$ cat src/rtl/spi_reg_ctrl.sv
`default_nettype none
// ============================================================================
// spi_reg_ctrl : SPI frame parser driving an 8-bit register bank (rev 1.0)
// Optional burst (address auto-increment) mode: define SPI_AUTOINC_EN.
// ============================================================================
module spi_reg_ctrl #(
    parameter int NREGS = 8,
    parameter int AW    = 3
) (
    input  logic               clk,
    input  logic               rst_n,
    input  logic               cs,
    input  logic [7:0]         rx_data,
    input  logic               data_valid,
    output logic [7:0]         tx_data,
    output logic               tx_load,
    output logic [NREGS*8-1:0] reg_q,
    output logic               wr_pulse,
    output logic [AW-1:0]      wr_addr,
    output logic               err_addr,
    output logic [7:0]         frame_cnt
);

    typedef enum logic [2:0] {
        S_IDLE = 3'd0,
        S_CMD  = 3'd1,
        S_WR   = 3'd2,
        S_RD   = 3'd3,
        S_SKIP = 3'd4
    } state_t;

    localparam logic [AW-1:0] LAST_ADDR = AW'(NREGS - 1);
    localparam logic [7:0]    NREGS_B   = 8'(NREGS);

    state_t          state_q, state_d;
    logic [AW-1:0]   addr_q, addr_d;
    logic [7:0]      regs_q [NREGS];
    logic [7:0]      regs_d [NREGS];
    logic [7:0]      tx_data_q, tx_data_d;
    logic            tx_load_q, tx_load_d;
    logic            wr_pulse_q, wr_pulse_d;
    logic [AW-1:0]   wr_addr_q, wr_addr_d;
    logic            err_addr_q, err_addr_d;
    logic [7:0]      frame_cnt_q, frame_cnt_d;

    logic            cs_meta_q, cs_s_q, cs_prev_q;
    logic            w_cs_rise;
    logic [AW-1:0]   w_addr_inc;

    // Synchronizer idles high so reset looks like "deselected".
    always_ff @(posedge clk or negedge rst_n) begin
        if (!rst_n) begin
            cs_meta_q <= 1'b1;
            cs_s_q    <= 1'b1;
            cs_prev_q <= 1'b1;
        end else begin
            cs_meta_q <= cs;
            cs_s_q    <= cs_meta_q;
            cs_prev_q <= cs_s_q;
        end
    end

    assign w_cs_rise  = cs_s_q & ~cs_prev_q;
    assign w_addr_inc = (addr_q == LAST_ADDR) ? '0 : addr_q + AW'(1);

    always_comb begin
        state_d     = state_q;
        addr_d      = addr_q;
        regs_d      = regs_q;
        tx_data_d   = tx_data_q;
        tx_load_d   = 1'b0;
        wr_pulse_d  = 1'b0;
        wr_addr_d   = wr_addr_q;
        err_addr_d  = err_addr_q;
        frame_cnt_d = frame_cnt_q;

        case (state_q)
            S_IDLE: begin
                if (!cs_s_q) state_d = S_CMD;
            end
            S_CMD: begin
                if (data_valid) begin
                    if ({1'b0, rx_data[6:0]} >= NREGS_B) begin
                        err_addr_d = 1'b1;
                        state_d    = S_SKIP;
                    end else begin
                        addr_d = rx_data[AW-1:0];
                        if (rx_data[7]) begin
                            tx_data_d = regs_q[rx_data[AW-1:0]];
                            tx_load_d = 1'b1;
                            state_d   = S_RD;
                        end else begin
                            state_d = S_WR;
                        end
                    end
                end
            end
            S_WR: begin
                if (data_valid) begin
                    regs_d[addr_q] = rx_data;
                    wr_pulse_d     = 1'b1;
                    wr_addr_d      = addr_q;
`ifdef SPI_AUTOINC_EN
                    addr_d = w_addr_inc;
`else
                    state_d = S_SKIP;
`endif
                end
            end
            S_RD: begin
                // The received byte is a dummy; only its arrival matters.
                if (data_valid) begin
`ifdef SPI_AUTOINC_EN
                    addr_d    = w_addr_inc;
                    tx_data_d = regs_q[w_addr_inc];
                    tx_load_d = 1'b1;
`else
                    state_d = S_SKIP;
`endif
                end
            end
            S_SKIP: begin
                state_d = S_SKIP;
            end
            default: state_d = S_IDLE;
        endcase

        // Frame end wins over the state choice, after the byte was handled.
        if (w_cs_rise) begin
            state_d     = S_IDLE;
            frame_cnt_d = frame_cnt_q + 8'd1;
        end
    end

    always_ff @(posedge clk or negedge rst_n) begin
        if (!rst_n) begin
            state_q     <= S_IDLE;
            addr_q      <= '0;
            regs_q      <= '{default: '0};
            tx_data_q   <= '0;
            tx_load_q   <= 1'b0;
            wr_pulse_q  <= 1'b0;
            wr_addr_q   <= '0;
            err_addr_q  <= 1'b0;
            frame_cnt_q <= '0;
        end else begin
            state_q     <= state_d;
            addr_q      <= addr_d;
            regs_q      <= regs_d;
            tx_data_q   <= tx_data_d;
            tx_load_q   <= tx_load_d;
            wr_pulse_q  <= wr_pulse_d;
            wr_addr_q   <= wr_addr_d;
            err_addr_q  <= err_addr_d;
            frame_cnt_q <= frame_cnt_d;
        end
    end

    for (genvar i = 0; i < NREGS; i++) begin : g_flat
        assign reg_q[8*i +: 8] = regs_q[i];
    end

    assign tx_data   = tx_data_q;
    assign tx_load   = tx_load_q;
    assign wr_pulse  = wr_pulse_q;
    assign wr_addr   = wr_addr_q;
    assign err_addr  = err_addr_q;
    assign frame_cnt = frame_cnt_q;

endmodule
`default_nettype wire

$ cat config.mk
export PLATFORM = ihp-sg13g2
export DESIGN_NAME = spi_reg_ctrl
export DESIGN_NICKNAME = d
export VERILOG_FILES = /design/src/rtl/spi_reg_ctrl.sv
export SDC_FILE = /design/constraint.sdc
export NUM_CORES = 1
export LEC_CHECK = 0
export BUFFER_PORTS_ARGS = -buffer_cell sg13g2_buf_4
export CAP_MARGIN = 20
export CORE_UTILIZATION = 42
export DETAILED_ROUTE_END_ITERATION = 12
export GPL_TIMING_DRIVEN = 0
export HOLD_SLACK_MARGIN = 0.02
export PLACE_DENSITY = 0.62
export SKIP_LAST_GASP = 1
export SYNTH_ARGS = -nofsm -noshare
export SYNTH_HDL_FRONTEND = slang
export SYNTH_SLANG_ARGS = --single-unit
export TNS_END_PERCENT = 50
$ cat constraint.sdc
create_clock -name clk -period 1.4 [get_ports clk]
set_input_delay 0.14 -clock clk [delete_from_list [all_inputs] [get_ports clk]]
set_output_delay 0.14 -clock clk [all_outputs]
set_load 0.01 [all_outputs]
==> results of run 1 <==
report_power, final:
part / total, mW / internal, mW / switching [mW]
clock: 1.52 / 0.864 / 0.656
sequential: 4.19 / 4.03 / 0.158
combinational: 0.815 / 0.453 / 0.361
total: 6.53 / 5.35 / 1.18
worst paths after layout:
path	startpoint	to	slack [ns]	depth (start not counted)
min in group asynchronous	rst_n	tx_data[1]$_DFFE_PN0P_	0.33	3
setup reg to reg	state_q[0]$_DFFE_PN0P_	reg_q[11]$_DFFE_PN0P_	0.11	10
hold reg to reg	cs_meta_q$_DFF_PN1_	cs_s_q$_DFF_PN1_	0.19	0
max in group asynchronous	rst_n	reg_q[39]$_DFFE_PN0P_	0.66	4
hold / removal	rx_data[4]	state_q[0]$_DFFE_PN0P_	0.07	4
setup / recovery	state_q[0]$_DFFE_PN0P_	reg_q[11]$_DFFE_PN0P_	0.11	10
area by class of cell:
class	count	area share, %
buffer	22	2.83
clock buffer	17	3.97
clock inverter	1	0.0552
inverter	8	0.460
multi-input combinational	154	27.9
sequential	95	47.2
timing repair buffer	133	17.7
through the flow:
stage                     hold slack, ns  utilization [%]  setup TNS (ns)  instance area, µm²
after global routing              0.0489             55.3       -0.000360                9870
after CTS                         0.0637             55.1          -0.185                9840
after global placement             0.184             50.4           -2.77                8990
final                             0.0706             55.3               0                9870
after detailed placement           0.184             51.7          -14.13                9230
after floorplan                    0.184                -               0                7700
Yosys cell counts:
library cell	count
and3_1	1
dfrbpq_1	95
buf_4	5
nand2_2	1
nand2b_1	2
mux2_1	83
buf_8	3
buf_1	7
mux4_1	16
and4_1	1
nand3_1	3
nor2b_1	1
nand2_1	7
a21o_1	1
nor3_1	2
nand3b_1	3
nand4_1	6
xor2_1	3
o21ai_1	8
xnor2_1	5
or2_1	1
nor2_1	3
a221oi_1	1
nor2_2	1
nor4_2	5
buf_2	7
inv_1	8
flip-flops by register name (all words and copies together), names as in the netlist:
signal,flops
addr_q,3
cs_meta_q,1
cs_prev_q,1
cs_s_q,1
err_addr,1
frame_cnt,8
reg_q,64
state_q,3
tx_data,8
tx_load,1
wr_addr,3
wr_pulse,1
worst min-delay path, stage by stage:
cell and delay [ns]:
buf_8 0.05, nor4_2 0.06, nand4_1 0.06, o21ai_1 0.05
repair_timing:
item | in CTS | in global routing
pin swaps | 4 | 2
endpoints found under the hold margin | 7 | 0
hold buffers | 6 | 0
setup endpoints to repair | 71 | 55
setup buffers | 6 | 0
resized for setup | 5 | 7
cell families after synthesis:
group / share of synthesized area (%)
xor+xnor: 1.51
simple gates: 5.39
flops: 60.4
mux: 27.5
buf+inv: 3.91
compound gates: 1.30
per-layer routing:
layer | vias up | track usage, % | wire [µm]
Metal1 | 1417 | - | -
Metal2 | 1298 | 19.5 | 8860
Metal3 | 34 | 12.0 | 6970
Metal4 | 0 | 0 | 155
Metal5 | - | 0 | 0
==> metrics.md, run 1 <==
| Metric | Value |
|---|---|
| Tapcell count | `0` |
| CP startpoint kind | `flip-flop` |
| CTS tree | `built` |
| Total grt overflow | `0` |
| Post-Syn Nets | `291` |
| Slowest CP cell | `dfrbpq_1` |
| Avg Vias per Cell | `6.39` |
| Maximum clock path buffer count | `2` |
| Sink Count | `95` |
| Root Driver | `buf_4` |
| Synth cell types | `27` |
| Die extent in y | `170 µm` |
| Clock slew at reported path FFs | `0.03 ns` |
| Synth warnings | `1` |
| Worst Path Max Fanout | `8` |
| Rel. slew slack | `82.3%` |
| Residual DRC | `0` |
| Post-DP HPWL | `11,800 µm` |
| Critical path arrival | `1.51 ns` |
| Area share of the largest cell type after synthesis | `60.4%` |
| Die width | `170 µm` |
| Worst min path class | `primary input to flip-flop` |
| Detailed-route wire length | `16,000 µm` |
| First-pass GRT wire length | `23,900 µm` |
| Most frequent CP cell | `buf_4` |
| Max-cap violation count | `0` |
| Leading post-synthesis cells by cell area | `dfrbpq_1 (60%), mux2_1 (20%), mux4_1 (7.9%)` |
| Commonest non-fill, non-tap cell in the layout | `buf_4` |
| Cell Area, Synth | `7700 µm²` |
| Final Power | `6.53 mW` |
| CP Buf/Inv Count | `6` |
| Die area | `29,000 µm²` |
| CTS buffer count | `17` |
| Pins over their fanout limit | `1` |
| Period minus WS final | `1.29 ns` |
| Antenna diode count | `0` |
| Fmax | `776 MHz` |
| Slack of the critical path | `0.111 ns` |
| Area Overhead vs Synth | `28.1%` |
| Post-route ant nets | `0` |
| Fin crit share | `92.1%` |
| Required time of the critical path | `1.62 ns` |
| Yosys top cell by area | `dfrbpq_1` |
| Worst slack, placed | `-0.450 ns` |
| Worst setup path category | `flip-flop to flip-flop` |
| Most frequent cells in the layout | `buf_4 (102), dfrbpq_1 (95), mux2_1 (83)` |
| Fin. Hold Viols | `0` |
| IO buf count | `89` |
| Initial core utilization | `43.2%` |
| Seq. cell area | `4650 µm²` |
| Avg WL per Cell | `37.2 µm` |
| H-tree Lvls | `4` |
| DR pass1 iterations | `4` |
| GRT Overall Usage | `7.68%` |
| Total number of vias | `2,749` |
| Drt initial violations | `142` |
| Dpl cells | `400` |
| Critical Path, Cell by Cell | `buf_4 > buf_2 > nor2_2 > nand3_1 > buf_4 > buf_4 > inv_2 > nand4_1 > buf_4 > mux2_1` |
| LEAKAGE | `577 nW` |
| Failing checks | `fanout limit` |
| Status | `complete, but fails checks` |
| Layout Nets | `443` |
| Vias in the first global route | `3,000` |
| Final setup vio count | `0` |
| Synthesized flop and latch total | `95` |
| Slew @ Worst Pin | `0.443 ns` |
| Family with the most delay on the worst path | `buffers and inverters` |
| Worst Setup End Kind | `flip-flop` |
| Sequential fraction of the synthesis area | `60.4%` |
| Footprint of the multi-input gates | `2750 µm²` |
| Clk_skew | `0.00441 ns` |
| Largest net degree at the start of global routing | `17` |
| Crit path largest cell delay | `0.17 ns` |
| FILL cells | `923` |
| Power per Cell Area | `661 nW/µm²` |
| Std cell rows | `35` |
| VDD IR-drop max | `10.6 mV` |
| Initial antenna violation count | `0` |
| Clock latency on the worst-skew pair | `0.33 ns` |
| Max-slew violations | `0` |
| Share of cells above drive strength 1 | `32.3%` |
| Io pins | `98` |
| Final cell count without fillers | `430` |
| Cell count after synthesis | `279` |
| CORE AREA | `17,800 µm²` |
| Placer congestion estimate | `0.522` |
| Avg Cell Area, Syn | `27.6 µm²` |
Note: power is estimated with default switching activity, not from simulation.
==> inputs of run 2 (changes only) <==
--- a/config.mk
+++ b/config.mk
@@ -5,6 +5,7 @@
 export SDC_FILE = /design/constraint.sdc
 export NUM_CORES = 1
 export LEC_CHECK = 0
+export ABC_AREA = 1
 export BUFFER_PORTS_ARGS = -buffer_cell sg13g2_buf_4
 export CAP_MARGIN = 20
 export CORE_UTILIZATION = 42
==> run 2 against run 1 <==
Effect of this change:
- the flow still finishes with violations (fanout limit)
- total power grew 22%
- design area rose by 9.4%
- area after synthesis up 6.6%
- non-clock buffer count grew 23
- worst setup slack lost 0.042 ns
- combinational power up 25%
- clock power rose by 66%
- critical path depth decreased by 1
- final cell count grew 58%
- die area rose by 5.2%
- first-iteration DRC count up 2.1%
- routed wire length grew 23%
==> metrics.md, run 2 <==
| Metric | Value |
|---|---|
| Share of cells above drive strength 1 | `22.4% (-9.9 points)` |
| Die extent in y | `175 µm (+2.6%)` |
| Sink Count | `95 (unchanged)` |
| R2r startpoint | `state_q[1]$_DFFE_PN0P_` |
| Cell Area, Synth | `8210 µm² (+6.6%)` |
| Final Power | `7.94 mW (+22%)` |
| Required time of the critical path | `1.58 ns (-0.04 ns)` |
| Synth warnings | `1 (unchanged)` |
| Final setup vio count | `0 (unchanged)` |
| Maximum clock path buffer count | `2 (unchanged)` |
| Avg Vias per Cell | `5.80 (-9.3%)` |
| Leading post-synthesis cells by cell area | `dfrbpq_1 (57%), nand2_1 (11%), o21ai_1 (7.5%)` |
| CORE AREA | `18,900 µm² (+6.2%)` |
| DR pass1 iterations | `4 (unchanged)` |
| VDD IR-drop max | `21.5 mV (+100%)` |
| Worst slack, placed | `-0.345 ns (+0.105 ns)` |
| Fin. Hold Viols | `0 (unchanged)` |
| Max-cap violation count | `0 (unchanged)` |
| Detailed-route wire length | `19,600 µm (+23%)` |
| Sequential fraction of the synthesis area | `56.7% (-3.7 points)` |
| CP startpoint | `state_q[1]$_DFFE_PN0P_` |
| Worst setup path category | `flip-flop to flip-flop` |
| Commonest non-fill, non-tap cell in the layout | `nand2_1` |
| Largest register FFs | `64 (unchanged)` |
| Initial core utilization | `43.3% (+0.18 points)` |
| Most frequent cells in the layout | `nand2_1 (126), buf_4 (105), dfrbpq_1 (93)` |
| Io pins | `98 (unchanged)` |
| Slew @ Worst Pin | `0.378 ns (-0.0646 ns)` |
| Seq. cell area | `4660 µm² (about the same)` |
| Final Core Density | `57.0% (+1.7 points)` |
| Antenna diode count | `0 (unchanged)` |
| Initial antenna violation count | `0 (unchanged)` |
| Die area | `30,600 µm² (+5.2%)` |
| Synthesized flop and latch total | `95 (unchanged)` |
| Cell with the most instances after synthesis | `nand2_1` |
| Hold Crit Start | `rx_data[4]` |
| Clock slew at reported path FFs | `0.03 ns (about the same)` |
| Drt initial violations | `145 (+2.1%)` |
| Layout Nets | `692 (+56%)` |
| Synth cell count leaders | `nand2_1 (126), dfrbpq_1 (95), o21ai_1 (68), nor2_1 (46), nand3_1 (38)` |
| LEAKAGE | `586 nW (+1.7%)` |
| Residual DRC | `0 (unchanged)` |
| Largest net degree at the start of global routing | `17 (unchanged)` |
| Slack of the critical path | `0.0691 ns (-0.0417 ns)` |
| Rel. slew slack | `84.9% (+2.6 points)` |
| Synth cell types | `21 (-22%)` |
| Fmax | `751 MHz (-3.1%)` |
| Period minus WS final | `1.33 ns (+0.0417 ns)` |
| Yosys top cell by area | `dfrbpq_1` |
| GRT Overall Usage | `8.92% (+1.2 points)` |
| Avg WL per Cell | `28.8 µm (-22%)` |
| Post-route cell area | `10,800 µm² (+9.4%)` |
| Worst Path Max Fanout | `8 (unchanged)` |
| Clock latency on the worst-skew pair | `0.30 ns (-0.03 ns)` |
| CTS buffer count | `17 (unchanged)` |
| Top FF cell, synth | `dfrbpq_1` |
| Vias in the first global route | `4,102 (+37%)` |
| Placer congestion estimate | `0.495 (-5.2%)` |
| Area share of the largest cell type after synthesis | `56.7% (-3.7 points)` |
| Die width | `175 µm (+2.6%)` |
| First-pass GRT wire length | `29,700 µm (+24%)` |
| Post-Syn Nets | `528 (+81%)` |
| Worst Setup End Kind | `flip-flop` |
| H-tree Lvls | `4 (unchanged)` |
| Min Hold Slack | `0.0378 ns (-0.0328 ns)` |
| RSZ-0062 raised after global routing | `true` |
| Tapcell count | `0 (unchanged)` |
| Std cell rows | `36 (+2.9%)` |
| Post-DP HPWL | `15,500 µm (+31%)` |
| Dpl cells | `652 (+63%)` |
| IO buf count | `94 (+5.6%)` |
| CP startpoint kind | `flip-flop` |
| Final cell count without fillers | `679 (+58%)` |
| Critical path arrival | `1.51 ns (about the same)` |
| Total number of vias | `3,938 (+43%)` |
| CTS tree | `built` |
| Root Driver | `buf_8` |
| Area Overhead vs Synth | `31.5%` |
| Failing checks | `fanout limit` |
| Post-place instance area | `9880 µm² (+7.1%)` |
| Total grt overflow | `0 (unchanged)` |
| Post-route ant nets | `0 (unchanged)` |
| Status | `complete, but fails checks` |
| Avg Cell Area, Syn | `15.9 µm² (-42%)` |
| Cell count after synthesis | `516 (+85%)` |
| Pins over their fanout limit | `1 (unchanged)` |
| Max-slew violations | `0 (unchanged)` |
| Worst min path class | `primary input to flip-flop` |
| Fin crit share | `95.1% (+3.0 points)` |
| Power per Cell Area | `735 nW/µm² (+11%)` |
| Clk_skew | `0.00565 ns (+0.00124 ns)` |
| Footprint of the multi-input gates | `2920 µm² (+6.1%)` |
| FILL cells | `1,046 (+13%)` |
| Final TNS setup | `0 ns (unchanged)` |
## run 2: path summary, 6_finish.rpt
kind	endpoint	slack, ns	cells past startpoint
setup / recovery	tx_data[1]$_DFFE_PN0P_	0.07	9
hold / removal	reg_q[44]$_DFFE_PN0P_	0.04	3
setup reg to reg	tx_data[1]$_DFFE_PN0P_	0.07	9
hold reg to reg	cs_s_q$_DFF_PN1_	0.19	0
max in group asynchronous	reg_q[3]$_DFFE_PN0P_	0.63	4
min in group asynchronous	reg_q[8]$_DFFE_PN0P_	0.23	2
## run 2: repair_timing
item                                    CTS  global route
hold buffers                              4             0
endpoints found under the setup margin   23            43
setup buffers                             1             4
gates resized for setup                   3            19
hold endpoints to repair                  4             0
pin swaps                                 1             1
## run 2: layout make-up
cell class              count  area share (%)
inverters                  38            2.10
clock inverters             1          0.0504
clock buffers              17            6.94
plain buffers              33            4.07
multi-input cells         350            27.0
repair buffers            145            16.7
flip-flops and latches     95            43.1
## run 2: cell families after synthesis
logic type	count (synthesis)	synth area share (%)
flip-flops	95	56.7
XOR/XNOR	6	1.06
AO/OA/AOI/OAI	92	10.2
buffers and inverters	71	7.85
AND/OR/NAND/NOR	252	24.2
## run 2: metal layers
metal,vias up,global-route usage [%],wire [µm]
Metal5,-,0,0
Metal1,2057,-,-
Metal2,1810,22.1,10200
Metal3,71,14.4,9000
Metal4,0,0,344
## run 2: critical path, cell delays in order (launching register included)
cell      delay, ns
dfrbpq_2       0.19
buf_1          0.08
nor3_2         0.13
nand3_1        0.11
buf_2          0.13
nor2b_1        0.12
buf_4          0.14
buf_2          0.14
nand3_1        0.12
nand2_1        0.05
## run 2: power by group
group / total (mW) / switching (mW) / internal, mW
Combinational: 1.02 / 0.495 / 0.521
Sequential: 4.40 / 0.220 / 4.18
Clock: 2.52 / 0.810 / 1.71
==> inputs of run 3 (changes only) <==
--- a/config.mk
+++ b/config.mk
@@ -11,7 +11,7 @@
 export CORE_UTILIZATION = 42
 export DETAILED_ROUTE_END_ITERATION = 12
 export GPL_TIMING_DRIVEN = 0
-export HOLD_SLACK_MARGIN = 0.02
+export HOLD_SLACK_MARGIN = 0.08
 export PLACE_DENSITY = 0.62
 export SKIP_LAST_GASP = 1
 export SYNTH_ARGS = -nofsm -noshare
==> constraint.sdc (replaced) <==
create_clock -name clk -period 1.4 [get_ports clk]
set_input_delay 0.35 -clock clk [delete_from_list [all_inputs] [get_ports clk]]
set_output_delay 0.35 -clock clk [all_outputs]
set_load 0.01 [all_outputs]
==> run 3 against run 2 <==
Effect of this change:
- the run still ends with fanout limit unresolved
- first-iteration DRC count grew 37%
- design area shrank 0.20%
- non-clock buffer count shrank 4
- register-to-register slack is essentially flat
- sequential power is essentially flat
- critical path depth is the same
- routed wire length is essentially flat
- worst hold slack gained 0.13 ns
- combinational power is essentially flat
- core utilization shrank 0.11 points
- largest power group unchanged
- highest routed layer unchanged
==> metrics.md, run 3 (synthesized netlist as in run 2, its figures left out) <==
| Metric | Value |
|---|---|
| Status | `complete, but fails checks` |
| Failing checks | `fanout limit` |
| Min Hold Slack | `0.171 ns (+0.133 ns)` |
| Hold-fix buffers at CTS | `0 (-4)` |
| RSZ-0062 raised after global routing | `true` |
| Io pins | `98 (unchanged)` |
| Die extent in y | `175 µm (unchanged)` |
| Fin. Hold Viols | `0 (unchanged)` |
| Final setup vio count | `0 (unchanged)` |
| Residual DRC | `0 (unchanged)` |
| Final Power | `7.93 mW (about the same)` |
| Root Driver | `buf_8` |
| Post-DP HPWL | `15,500 µm (unchanged)` |
| Slew @ Worst Pin | `0.378 ns (+0.00000858 ns)` |
| Worst hold path cell count | `2 (-1)` |
| WHS Endpoint | `cs_meta_q$_DFF_PN1_` |
| Tapcell count | `0 (unchanged)` |
| Largest net degree at the start of global routing | `17 (unchanged)` |
| Seq. cell area | `4660 µm² (about the same)` |
| Maximum clock path buffer count | `2 (unchanged)` |
| Reg2Reg Depth | `9 (unchanged)` |
| LEAKAGE | `586 nW (-0.11%)` |
| Max-slew violations | `0 (unchanged)` |
| Pins over their fanout limit | `1 (unchanged)` |
| Critical path arrival | `1.48 ns (-0.03 ns)` |
| Largest register FFs | `64 (unchanged)` |
| Std cell rows | `36 (unchanged)` |
| Layout Nets | `688 (-0.58%)` |
| Avg WL per Cell | `29.0 µm (+0.52%)` |
| Worst Path Max Fanout | `8 (unchanged)` |
| Power per Cell Area | `736 nW/µm² (+0.14%)` |
| First-pass GRT wire length | `29,700 µm (-0.15%)` |
| Die area | `30,600 µm² (unchanged)` |
| Max-cap violation count | `0 (unchanged)` |
| Die width | `175 µm (unchanged)` |
| VDD IR-drop max | `21.6 mV (+0.31%)` |
| IO buf count | `94 (unchanged)` |
| Sink Count | `95 (unchanged)` |
| GRT Overall Usage | `8.90% (-0.013 points)` |
| CTS buffer count | `17 (unchanged)` |
| Total grt overflow | `0 (unchanged)` |
| Post-route ant nets | `0 (unchanged)` |
| CP startpoint kind | `flip-flop` |
| Initial core utilization | `43.3% (unchanged)` |
| Drt initial violations | `198 (+37%)` |
| R2r startpoint | `state_q[1]$_DFFE_PN0P_` |
| R2R Path End | `reg_q[23]$_DFFE_PN0P_` |
| Worst setup path category | `flip-flop to flip-flop` |
| Clock latency on the worst-skew pair | `0.30 ns (about the same)` |
| Vias in the first global route | `4,092 (-0.24%)` |
| Placer congestion estimate | `0.495 (unchanged)` |
| DR pass1 iterations | `4 (unchanged)` |
| FF-to-FF setup slack | `0.08 ns (about the same)` |
| Clock slew at reported path FFs | `0.03 ns (about the same)` |
| H-tree Lvls | `4 (unchanged)` |
| Antenna diode count | `0 (unchanged)` |
| Area Overhead vs Synth | `31.3%` |
| Worst min path class | `primary input to flip-flop` |
| FILL cells | `1,057 (+1.1%)` |
| Share of cells above drive strength 1 | `22.8% (+0.43 points)` |
| Detailed-route wire length | `19,600 µm (about the same)` |
| Most frequent cells in the layout | `nand2_1 (126), buf_4 (109), dfrbpq_1 (94)` |
| Fin crit share | `94.1% (-0.99 points)` |
| Period minus WS final | `1.32 ns (-0.0138 ns)` |
| Footprint of the multi-input gates | `2930 µm² (+0.25%)` |
| Fmax | `759 MHz (+1.0%)` |
| CORE AREA | `18,900 µm² (unchanged)` |
| CTS tree | `built` |
| Hold Crit Start | `cs` |
| Total number of vias | `3,928 (-0.25%)` |
| Worst Setup End Kind | `flip-flop` |
| Rel. slew slack | `84.9% (about the same)` |
| Commonest non-fill, non-tap cell in the layout | `nand2_1` |
| Avg Vias per Cell | `5.82 (+0.34%)` |
| Initial antenna violation count | `0 (unchanged)` |
| Required time of the critical path | `1.56 ns (-0.02 ns)` |
| Clk_skew | `0.00561 ns (-0.0000365 ns)` |
-- run 3: cell count changes in the layout (fill, tap and decap cells not counted) --
cell and change:
dfrbpq_1 +1, buf_1 -1, buf_4 +4, buf_2 -4, nor2b_2 +1, nor2b_1 -1, nor2_1 -1, buf_8 +1
dlygate4sd3_1 -4, nor2_2 +1, dfrbpq_2 -1
-- run 3: worst max path at each step --
stage                                      start                     end  slack (ns)  cells past startpoint
after floorplan                       data_valid    reg_q[0]$_DFFE_PN0P_        0.22                      7
after detailed placement              rx_data[5]  tx_data[1]$_DFFE_PN0P_       -0.56                     12
final                     state_q[1]$_DFFE_PN0P_   reg_q[23]$_DFFE_PN0P_        0.08                      9
after global placement                rx_data[5]  tx_data[2]$_DFFE_PN0P_       -0.17                     10
after global routing      state_q[1]$_DFFE_PN0P_   reg_q[17]$_DFFE_PN0P_       -0.02                      9
after CTS                 state_q[1]$_DFFE_PN0P_   reg_q[54]$_DFFE_PN0P_       -0.04                      8
-- run 3: through the flow --
| step | worst slack (ns) | instances | cell area, µm² | TNS (ns) | utilization, % |
|---|---|---|---|---|---|
| 2_1_floorplan | 0.221 | 516 | 8210 | 0 | - |
| 3_3_place_gp | -0.169 | 610 | 9570 | -2.58 | 50.5 |
| 3_5_place_dp | -0.555 | 652 | 9880 | -14.30 | 52.2 |
| 4_1_cts | -0.0359 | 671 | 10700 | -0.0682 | 56.4 |
| 5_1_grt | -0.0171 | 675 | 10800 | -0.0747 | 56.9 |
| 6_report | 0.0829 | 675 | 10800 | 0 | 56.9 |
-- run 3: what timing repair did --
item	CTS	global route
setup buffers	1	4
endpoints found under the setup margin	23	43
hold endpoints to repair	0	0
pin swaps	1	2
gates resized for setup	10	20
-- run 3: power breakdown --
| group | internal, mW | switching [mW] | total, mW |
|---|---|---|---|
| Sequential | 4.18 | 0.218 | 4.40 |
| Combinational | 0.519 | 0.494 | 1.01 |
| Clock | 1.71 | 0.812 | 2.52 |
| Total | 6.41 | 1.52 | 7.93 |
-- run 3: area by class of cell --
type,count,area share [%]
clock buffers,17,6.95
inverters,38,2.10
repair buffers,141,16.5
plain buffers,33,4.07
multi-input cells,350,27.2
clock inverters,1,0.0505
flip-flops and latches,95,43.2
-- run 3: critical path, stage by stage, from the launching register on --
cell and delay, ns:
dfrbpq_2 0.20, inv_2 0.04, nor4_2 0.20, buf_8 0.13, buf_1 0.08, nand3_1 0.11, buf_4 0.14, buf_16 0.08
buf_2 0.11, o21ai_1 0.09
-- run 3: per-layer routing --
layer	wire length (µm)	GRT usage, %	part of all wire [%]
Metal5	0	0	0
Metal4	581	0	3.0
Metal3	9080	14.5	46
Metal2	9910	21.9	51
